--- config.mk ---
export PLATFORM = ihp-sg13g2
export DESIGN_NAME = serial_subtractor_flat
export DESIGN_NICKNAME = d
export VERILOG_FILES = /design/src/rtl/serial_subtractor_if.sv /design/src/rtl/serial_subtractor.sv /design/src/flat_wrapper.sv
export SDC_FILE = /design/constraint.sdc
export NUM_CORES = 1
export LEC_CHECK = 0
export BUFFER_PORTS_ARGS = -buffer_cell sg13g2_buf_2
export CAP_MARGIN = 0
export CORE_MARGIN = 22
export CORE_UTILIZATION = 35
export DETAILED_ROUTE_END_ITERATION = 12
export SYNTH_ARGS = -nofsm -noshare
export SYNTH_HDL_FRONTEND = slang
export SYNTH_SLANG_ARGS = --single-unit
--- constraint.sdc ---
create_clock -name clk -period 0.82 [get_ports clk]
set_input_delay 0.082 -clock clk [delete_from_list [all_inputs] [get_ports clk]]
set_output_delay 0.082 -clock clk [all_outputs]
set_load 0.02 [all_outputs]
--- src/rtl/serial_subtractor_if.sv ---
// Operand/result bundle for the bit-serial subtractor.
// The master drives operands and start; the slave returns status and result.
interface serial_subtractor_if #(
  parameter int WIDTH = 8
);
  logic             start;
  logic [WIDTH-1:0] a;
  logic [WIDTH-1:0] b;
  logic             borrow_in;
  logic             busy;
  logic             done;
  logic [WIDTH-1:0] diff;
  logic             borrow_out;

  modport master (
    output start, a, b, borrow_in,
    input  busy, done, diff, borrow_out
  );

  modport slave (
    input  start, a, b, borrow_in,
    output busy, done, diff, borrow_out
  );
endinterface

--- src/rtl/serial_subtractor.sv ---
// Bit-serial subtractor: diff = a - b - borrow_in, one bit per clock, LSB first.
// A single full-subtract cell and a registered borrow are reused every cycle.
module serial_subtractor #(
  parameter int WIDTH = 8
) (
  input logic               clk,
  input logic               rst_n,
  serial_subtractor_if.slave bus
);
  localparam int CW = $clog2(WIDTH);

  typedef enum logic [1:0] {
    IDLE  = 2'd0,
    SHIFT = 2'd1,
    DONE  = 2'd2
  } state_t;

  state_t           state_q;
  state_t           state_d;
  logic [CW-1:0]    cnt_q;
  logic [WIDTH-1:0] a_q;
  logic [WIDTH-1:0] b_q;
  logic             br_q;
  logic [WIDTH-1:0] part_q;
  logic [WIDTH-1:0] diff_q;
  logic             bo_q;

  logic d;
  logic br_n;
  logic last;
  logic accept;

  assign d      = a_q[0] ^ b_q[0] ^ br_q;
  assign br_n   = (~a_q[0] & b_q[0])
                | (~a_q[0] & br_q)
                | (b_q[0] & br_q);
  assign last   = (cnt_q == CW'(WIDTH - 1));
  assign accept = bus.start && (state_q != SHIFT);

  always_comb begin
    state_d = state_q;
    unique case (state_q)
      IDLE:    if (bus.start) state_d = SHIFT;
      SHIFT:   if (last) state_d = DONE;
      DONE:    state_d = bus.start ? SHIFT : IDLE;
      default: state_d = IDLE;
    endcase
  end

  always_ff @(posedge clk) begin
    if (!rst_n) state_q <= IDLE;
    else        state_q <= state_d;
  end

  // diff/borrow_out only move on the final bit, so they hold across a new run
  always_ff @(posedge clk) begin
    if (!rst_n) begin
      cnt_q  <= '0;
      a_q    <= '0;
      b_q    <= '0;
      br_q   <= 1'b0;
      part_q <= '0;
      diff_q <= '0;
      bo_q   <= 1'b0;
    end else if (accept) begin
      cnt_q  <= '0;
      a_q    <= bus.a;
      b_q    <= bus.b;
      br_q   <= bus.borrow_in;
      part_q <= '0;
    end else if (state_q == SHIFT) begin
      cnt_q  <= cnt_q + 1'b1;
      a_q    <= a_q >> 1;
      b_q    <= b_q >> 1;
      br_q   <= br_n;
      part_q <= {d, part_q[WIDTH-1:1]};
      if (last) begin
        diff_q <= {d, part_q[WIDTH-1:1]};
        bo_q   <= br_n;
      end
    end
  end

  assign bus.busy       = (state_q == SHIFT);
  assign bus.done       = (state_q == DONE);
  assign bus.diff       = diff_q;
  assign bus.borrow_out = bo_q;
endmodule

--- src/flat_wrapper.sv ---
// flat-port wrapper written by rule: the top's interface ports become plain ports
module serial_subtractor_flat 
#(
  parameter int WIDTH = 8
)
  (clk, rst_n, bus_start, bus_a, bus_b, bus_borrow_in, bus_busy, bus_done, bus_diff, bus_borrow_out);
  serial_subtractor_if #(.WIDTH(WIDTH)) bus_i ();
  input logic clk;
  input logic rst_n;
  input wire logic [$bits(bus_i.start)-1:0] bus_start;
  input wire logic [$bits(bus_i.a)-1:0] bus_a;
  input wire logic [$bits(bus_i.b)-1:0] bus_b;
  input wire logic [$bits(bus_i.borrow_in)-1:0] bus_borrow_in;
  output wire logic [$bits(bus_i.busy)-1:0] bus_busy;
  output wire logic [$bits(bus_i.done)-1:0] bus_done;
  output wire logic [$bits(bus_i.diff)-1:0] bus_diff;
  output wire logic [$bits(bus_i.borrow_out)-1:0] bus_borrow_out;
  assign bus_i.start = bus_start;
  assign bus_i.a = bus_a;
  assign bus_i.b = bus_b;
  assign bus_i.borrow_in = bus_borrow_in;
  assign bus_busy = bus_i.busy;
  assign bus_done = bus_i.done;
  assign bus_diff = bus_i.diff;
  assign bus_borrow_out = bus_i.borrow_out;
  serial_subtractor #(.WIDTH(WIDTH)) u_core (.clk(clk), .rst_n(rst_n), .bus(bus_i));
endmodule
==> run metrics, run 1 <==
DR WL Metal4 93 um; CP bufs+invs 2; die width 142 um; Die Y 142 um; vias per cell 4.81; Worst IR Drop VDD 0.00546 V; largest net degree at the start of global routing 9; Slew headroom 94.0%; Crit. End Element register; Hold Path Depth 2; Worst Setup SP u_core.state_q[1]; dominant cell type by area after synthesis dfrbpq_1; Area contributors post-synth dfrbpq_1, and2_1, nand2_1; Worst path max stage delay 0.17 ns; crit start category register; post-synthesis cell type count 21; antenna violations before repair 0; I/O pin count 31; drt first pass iters 4; Row Count 25; area of the core 9250 um2; Worst-path clk slew 0.04 ns; DR WL/cell 19.1 um; FMAX 1060 MHz; final wirelength 5.68 mm; dpl hpwl 4.30 mm; setup_tns -1.95 ns; Hold-fix buffers, CTS 0; hold endpoint u_core.state_q[1]; Slew Limit Fails 0; Worst Hold Class in2reg; WL Metal2 3.29 mm; first-pass GRT wire length 8.73 mm; num tapcells 0; gr usage total 3.98%; critical path class reg2reg; final net count 317; CP Max Fanout 4; routed wl Metal3 2.30 mm; CTS tree built; failing checks negative setup slack; Hold Fails Final Rpt 0; area of the die 20,200 um2; share of post-route cells with drive strength above 1 27.9%; Synth top area share 55.3%; Post-Synthesis Cells 196; Cell Chain, Critical Path nand2b_2 -> buf_1 -> nor2_2 -> buf_8 -> mux2_2 -> and2_1; Seq cells post-synth 38; Reg2Reg Setup Slack -0.12 ns; vias 1,428; Max H-tree Level 3; GPL Wtd Cong 0.475; Main synth FF type dfrbpq_1; pwr/cell area 832 nW/um2; RR Startpoint u_core.state_q[1]; CTS Root Cell buf_4; Starting Density 36.4%; input/output buffers 30; Max Buffers Root-to-Sink 2; top-count cell post-synth and2_1; post-route clock period utilization 115%; Worst path slowest cell dfrbpq_1; Worst Path Arrival 1.05 ns; vias in the first global route 1,474; Pleak 320 nW; cell family with most CP delay simple AND/OR/NAND/NOR gates; Avg Cell Area, Syn 17.2 um2; Initial DRC Count 65; Clock Sinks 38; P&R area growth vs syn 37.3%; RR Endpoint u_core.bus.diff[0]; status finished, violations left; grt ovf 0; max-fanout violation count 0; Setup Viol. Count Final 33; clock latency on the worst-skew pair 0.23 ns; RSZ-0062 raised after global routing yes; synthesized cell area 3360 um2; antenna-violating nets left 0; Ys Warns 1; final std cells w/o fill 297; Commonest cells post-synth and2_1, dfrbpq_1, nand2_1, a21oi_1, o21ai_1; Worst-Margin Slew 0.151 ns; crit path time final 0.940 ns; Min-Delay Startpoint rst_n; max cap viols 0; Seq/Total Area, Yosys 55.3%; Worst R2R Path Depth 6; setup ws final -0.120 ns; Max Clock Skew 0.00476 ns; number of buffers created by CTS 9; drc violations 0; WP data required 0.93 ns; ANT cells 0; DP Cell Count 279
[flip-flops by register name (all words and copies together) (netlist names)]
name	flops
u_core.a_q	8
u_core.b_q	8
u_core.bus.diff	8
u_core.part_q	7
u_core.cnt_q	3
u_core.state_q	2
u_core.br_q	1
u_core.bus.borrow_out	1
[worst reg2reg max path, stage delays in order, from the launching register on]
cell	delay, ns
dfrbpq_1	0.17
nand2b_2	0.12
buf_1	0.09
nor2_2	0.10
buf_8	0.11
mux2_2	0.17
and2_1	0.08
[cell type report]
type,instances,area [um2]
multi-input combinational,141,1400
timing repair buffer,66,914
tie,38,276
clock inverter,2,10.9
clock buffer,9,131
inverter,3,30.8
sequential,38,1860
fill,543,4630
[how the worst max path moves through the flow]
stage / end / slack, ns / cells after the start
floorplan: u_core.bus.borrow_out / -0.06 / 6
global placement: u_core.bus.diff[0] / -0.04 / 5
detailed placement: u_core.b_q[3] / -0.08 / 6
CTS: u_core.bus.diff[0] / -0.13 / 6
global route: bus_busy / -0.17 / 6
finish: u_core.bus.diff[0] / -0.12 / 6
[cell families after synthesis]
family / count (synthesis) / synth area share [%]
AND/OR/NAND/NOR: 85 / 21.1
AO/OA/AOI/OAI: 41 / 11.1
flip-flops: 38 / 55.3
buffers and inverters: 16 / 4.58
multiplexers: 10 / 5.50
XOR/XNOR: 5 / 2.16
other: 1 / 0.216
[metal layers]
layer   part of all wire, %  vias up  GRT usage, %
Metal2                   58      575          10.4
Metal5                    0        -             0
Metal1                    -      839             -
Metal4                  1.6        0             0
Metal3                   40       14          6.04
[where the power goes]
group          switching (mW)  internal, mW  total [mW]
sequential             0.0259          2.58        2.60
combinational           0.185         0.246       0.431
clock                   0.402         0.409       0.811
total                   0.613          3.23        3.85
[layout by cell type (no fill, tap or decap), types with 5 or more instances in the layout]
cell	n
and2_1	40
dfrbpq_1	38
tiehi	38
buf_2	37
a21oi_1	22
nand2_1	21
o21ai_1	16
buf_1	12
nand2_2	11
buf_4	11
buf_8	10
mux2_1	8
nor2_1	5
buf_16	5
[repair_timing]
item | CTS | global route
gates resized for setup | 10 | 37
pin swaps | 0 | 14
setup buffers | 1 | 6
endpoints found under the setup margin | 30 | 31
[per-stage QoR]
step                      util (%)  hold slack, ns  setup slack, ns  instance area [um2]  total power, mW
after floorplan                  -           0.242          -0.0601                 3630             2.81
after global placement        43.8           0.291          -0.0398                 4050             2.91
after detailed placement      43.8           0.286          -0.0769                 4050             2.92
after CTS                     46.4          0.0675           -0.127                 4290             3.77
after global routing          49.9          0.0673           -0.168                 4620             3.98
final                         49.9          0.0757           -0.120                 4620             3.85
Power figures use the tool's default switching activity.
==> run 2: changes to the inputs <==
--- a/config.mk
+++ b/config.mk
@@ -5,11 +5,12 @@
 export SDC_FILE = /design/constraint.sdc
 export NUM_CORES = 1
 export LEC_CHECK = 0
-export BUFFER_PORTS_ARGS = -buffer_cell sg13g2_buf_2
 export CAP_MARGIN = 0
 export CORE_MARGIN = 22
 export CORE_UTILIZATION = 35
+export CTS_BUF_LIST = sg13g2_buf_8
 export DETAILED_ROUTE_END_ITERATION = 12
+export DONT_BUFFER_PORTS = 1
 export SYNTH_ARGS = -nofsm -noshare
 export SYNTH_HDL_FRONTEND = slang
 export SYNTH_SLANG_ARGS = --single-unit
==> run metrics, run 2 (synthesis results as in run 1) <==
final wirelength 5.85 mm (+3.0%); DR WL/cell 22.0 um (+15%); critical path class reg2reg; setup ws final -0.0794 ns (+0.0403 ns); first-pass GRT wire length 8.73 mm (unchanged); GPL Wtd Cong 0.478 (+0.78%); RR Startpoint u_core.state_q[1]; number of buffers created by CTS 9 (unchanged); Die Y 142 um (unchanged); max cap viols 0 (unchanged); Max Buffers Root-to-Sink 2 (unchanged); Worst-Margin Slew 0.229 ns (+0.0779 ns); RSZ-0062 raised after global routing yes; Total Power 4.20 mW (+9.3%); ANT cells 0 (unchanged); crit start category register; commonest non-fill, non-tap cell in the layout and2_1; Initial DRC Count 48 (-26%); share of post-route cells with drive strength above 1 12.4% (-16 points); area of the die 20,200 um2 (unchanged); Starting Density 36.4% (unchanged); dpl hpwl 4.05 mm (-5.7%); failing checks max-fanout violations, negative setup slack; FMAX 1110 MHz (+4.5%); Worst IR Drop VDD 0.0104 V (+91%); final net count 286 (-9.8%); max-fanout violation count 1 (+1); vias per cell 4.96 (+3.1%); Pleak 339 nW (+5.9%); antenna-violating nets left 0 (unchanged); CP Max Fanout 7 (+3); vias in the first global route 1,380 (-6.4%); Setup Viol. Count Final 28 (-15%); P&R area growth vs syn 24.2%; vias 1,319 (-7.6%); Slew headroom 90.9% (-3.1 points); Crit. End Element register; Reg2Reg Setup Slack -0.08 ns (+0.04 ns); most frequent cells in the layout and2_1, dfrbpq_1, tiehi; # fillers 564 (+3.9%); RR Endpoint u_core.bus.diff[0]; Hold Fails Final Rpt 0 (unchanged); num tapcells 0 (unchanged); Worst Path Arrival 0.96 ns (-0.09 ns); antenna violations before repair 0 (unchanged); Worst Hold Class in2reg; CTS Root Cell buf_8; I/O pin count 31 (unchanged); CTS tree built; hold endpoint u_core.b_q[0]; drt first pass iters 3 (-1); drc violations 0 (unchanged); Max Clock Skew 0.00276 ns (-0.00200 ns); Slew Limit Fails 0 (unchanged); Min-Delay Startpoint rst_n; clock latency on the worst-skew pair 0.17 ns (-0.06 ns); Hold Slack 0.000834 ns (-0.0749 ns); status finished, violations left; input/output buffers 0 (-100%); pwr/cell area 1010 nW/um2 (+21%); crit path time final 0.899 ns (-0.0403 ns); die width 142 um (unchanged); placed cell areas 3740 um2 (-7.7%); largest net degree at the start of global routing 30 (+21); Clock Sinks 38 (unchanged); Worst-path clk slew 0.03 ns (about the same); post-route clock period utilization 110% (-4.9 points); gr usage total 4.09% (+0.11 points); WP data required 0.88 ns (-0.05 ns); area of the core 9250 um2 (unchanged); Finished Cell Area 4180 um2 (-9.6%); Max H-tree Level 3 (unchanged); Worst R2R Path Depth 5 (-1); Row Count 25 (unchanged); grt ovf 0 (unchanged); Hold Path Depth 1 (-1)
==> run 2: cell count changes in the layout (fill, tap and decap cells not counted), sizes merged <==
| cell | change |
|---|---|
| dlygate4sd3 | +2 |
| buf | -33 |
==> run 2: how the worst max path moves through the flow <==
| stage | startpoint | end | slack [ns] | cells past startpoint |
|---|---|---|---|---|
| 6_report | u_core.state_q[1] | u_core.bus.diff[0] | -0.08 | 5 |
| 5_1_grt | u_core.state_q[1] | u_core.bus.diff[2] | -0.12 | 5 |
| 4_1_cts | u_core.state_q[1] | u_core.bus.diff[0] | -0.07 | 5 |
| 3_5_place_dp | u_core.state_q[1] | u_core.part_q[1] | -0.10 | 6 |
| 3_3_place_gp | u_core.state_q[1] | u_core.part_q[2] | -0.09 | 6 |
| 2_1_floorplan | u_core.state_q[1] | u_core.bus.borrow_out | -0.06 | 6 |
==> run 2: final cells by class <==
| type | count | area, um2 | area share, % |
|---|---|---|---|
| Multi-Input combinational cell | 141 | 1360 | 32.5 |
| Clock inverter | 2 | 10.9 | 0.261 |
| Inverter | 3 | 23.6 | 0.565 |
| Tie cell | 38 | 276 | 6.60 |
| Clock buffer | 9 | 212 | 5.08 |
| Sequential cell | 38 | 1860 | 44.6 |
| Timing Repair Buffer | 35 | 437 | 10.5 |
==> run 2: through the flow <==
stage               utilization, %  setup TNS [ns]  cells  worst slack (ns)
floorplan                        -          -0.421    233           -0.0601
global placement              40.4           -1.29    245           -0.0851
CTS                           44.0           -1.04    258           -0.0652
detailed placement            40.4           -1.62    245            -0.101
finish                        45.1           -1.11    266           -0.0794
global route                  45.1           -3.00    266            -0.119
==> run 2: repair_timing <==
action,4_1_cts,5_1_grt
setup buffers,3,7
pin swaps,9,5
setup endpoints to repair,35,36
hold buffers,0,2
endpoints found under the hold margin,0,6
gates resized for setup,11,5
==> run 2: layer usage <==
layer	global-route usage, %	wire length, um	up-vias
Metal4	0	57	0
Metal3	6.34	2530	4
Metal1	-	-	774
Metal5	0	0	-
Metal2	10.5	3260	541
==> run 2: critical path, stage by stage (launching register included) <==
cell and delay (ns):
dfrbpq_1 0.17, nand2b_2 0.15, nor2_2 0.11, buf_8 0.11, mux2_2 0.17, and2_1 0.07
==> run 2: power by group <==
group	total, mW	internal, mW	switching (mW)
Combinational	0.305	0.157	0.149
Sequential	2.61	2.59	0.0218
Clock	1.29	0.811	0.479
==> run 3: changes to the inputs <==
--- a/config.mk
+++ b/config.mk
@@ -11,6 +11,7 @@
 export CTS_BUF_LIST = sg13g2_buf_8
 export DETAILED_ROUTE_END_ITERATION = 12
 export DONT_BUFFER_PORTS = 1
+export PLACE_DENSITY_LB_ADDON = 0.25
 export SYNTH_ARGS = -nofsm -noshare
 export SYNTH_HDL_FRONTEND = slang
 export SYNTH_SLANG_ARGS = --single-unit
==> run metrics, run 3 (synthesis results as in run 1) <==
final net count 280 (-2.1%); Worst-Margin Slew 0.230 ns (+0.00122 ns); input/output buffers 0 (unchanged); largest net degree at the start of global routing 30 (unchanged); cell family with most CP delay simple AND/OR/NAND/NOR gates; Cell Chain, Critical Path nand2b_2 -> nor2_2 -> buf_8 -> mux2_2 -> and2_1; WP data required 0.88 ns (about the same); pwr/cell area 1020 nW/um2 (+1.5%); final wirelength 5.32 mm (-9.0%); post-route clock period utilization 106% (-3.6 points); CP Max Fanout 8 (+1); ANT cells 0 (unchanged); vias 1,285 (-2.6%); Die Y 142 um (unchanged); drc violations 0 (unchanged); Finished Cell Area 4060 um2 (-2.7%); Hold Fails Final Rpt 4 (+4); status finished, violations left; vias per cell 4.94 (-0.33%); I/O pin count 31 (unchanged); RSZ-0062 raised after global routing yes; grt ovf 0 (unchanged); antenna-violating nets left 0 (unchanged); area of the die 20,200 um2 (unchanged); max cap viols 0 (unchanged); Worst Hold Class in2reg; failing checks negative hold slack, negative setup slack; Worst path max stage delay 0.17 ns (about the same); crit path time final 0.870 ns (-0.0296 ns); CTS Root Cell buf_8; Place WS -0.0365 ns (+0.0645 ns); clock latency on the worst-skew pair 0.17 ns (about the same); antenna violations before repair 0 (unchanged); commonest non-fill, non-tap cell in the layout and2_1; share of post-route cells with drive strength above 1 13.5% (+1.1 points); placed cell areas 3710 um2 (-0.82%); gr usage total 3.86% (-0.22 points); dpl hpwl 3.92 mm (-3.3%); Total Power 4.15 mW (-1.3%); Pleak 339 nW (+0.13%); P&R area growth vs syn 20.8%; most frequent cells in the layout and2_1, dfrbpq_1, tiehi; Clock Sinks 38 (unchanged); Worst-path clk slew 0.03 ns (about the same); DR WL/cell 20.5 um (-6.9%); Starting Density 36.4% (unchanged); Worst IR Drop VDD 0.00595 V (-43%); DP Cell Count 245 (unchanged); num tapcells 0 (unchanged); Max Clock Skew 0.00276 ns (-0.00000387 ns); final core utilization 43.9% (-1.2 points); Worst Path Arrival 0.93 ns (-0.03 ns); Max H-tree Level 3 (unchanged); Crit. End Element register; number of buffers created by CTS 9 (unchanged); Row Count 25 (unchanged); Slew headroom 90.8% (about the same); setup_tns -0.260 ns (+0.847 ns); drt first pass iters 3 (unchanged); # fillers 588 (+4.3%); Setup Viol. Count Final 11 (-61%); max-fanout violation count 0 (-1); final std cells w/o fill 260 (-2.3%); crit start category register; CP bufs+invs 1 (unchanged); Worst path slowest cell dfrbpq_1; Hold Slack -0.00147 ns (-0.00231 ns); die width 142 um (unchanged); Initial DRC Count 39 (-19%); Slew Limit Fails 0 (unchanged); vias in the first global route 1,420 (+2.9%); setup ws final -0.0498 ns (+0.0296 ns); FMAX 1150 MHz (+3.4%); CTS tree built; first-pass GRT wire length 8.33 mm (-4.5%); area of the core 9250 um2 (unchanged); critical path class reg2reg; Max Buffers Root-to-Sink 2 (unchanged); GPL Wtd Cong 0.473 (-1.1%)
## run 3: worst register-to-register path: cells and delay by family (launching register included)
kind | cells | stage delay [ns]
buffers and inverters | 1 | 0.10
DFF | 1 | 0.17
muxes | 1 | 0.17
and+or+nand+nor | 3 | 0.30
## run 3: area by class of cell
class | instances | area [um2] | share of cell area [%]
clock inverter | 2 | 10.9 | 0.268
clock buffer | 9 | 212 | 5.22
multi-input combinational | 141 | 1380 | 34.0
timing repair buffer | 29 | 298 | 7.32
inverter | 3 | 23.6 | 0.580
tie | 38 | 276 | 6.79
sequential | 38 | 1860 | 45.8
## run 3: timing repair
action | CTS | global route
setup buffers | 3 | 1
hold buffers | 0 | 1
setup endpoints to repair | 31 | 35
gates resized for setup | 9 | 10
endpoints found under the hold margin | 0 | 1
pin swaps | 7 | 3
## run 3: metal layers
layer   up-vias  wire length [um]  GRT usage [%]
Metal1      759                 -              -
Metal2      524              3040           9.79
Metal3        2              2280           6.11
Metal5        -                 0              0
Metal4        0                 3              0
## run 3: path summary, 6_finish.rpt
check,cells after the start,slack (ns),to,from
worst max register to register,5,-0.05,u_core.bus.diff[0],u_core.state_q[1]
worst max-delay path,5,-0.05,u_core.bus.diff[0],u_core.state_q[1]
worst min-delay path,1,-0.001,u_core.b_q[1],rst_n
worst min register to register,2,0.30,u_core.b_q[7],u_core.b_q[7]
## run 3: report_power, final
part | total [mW] | switching, mW | internal [mW]
clock | 1.30 | 0.486 | 0.811
combinational | 0.245 | 0.130 | 0.115
sequential | 2.61 | 0.0223 | 2.59
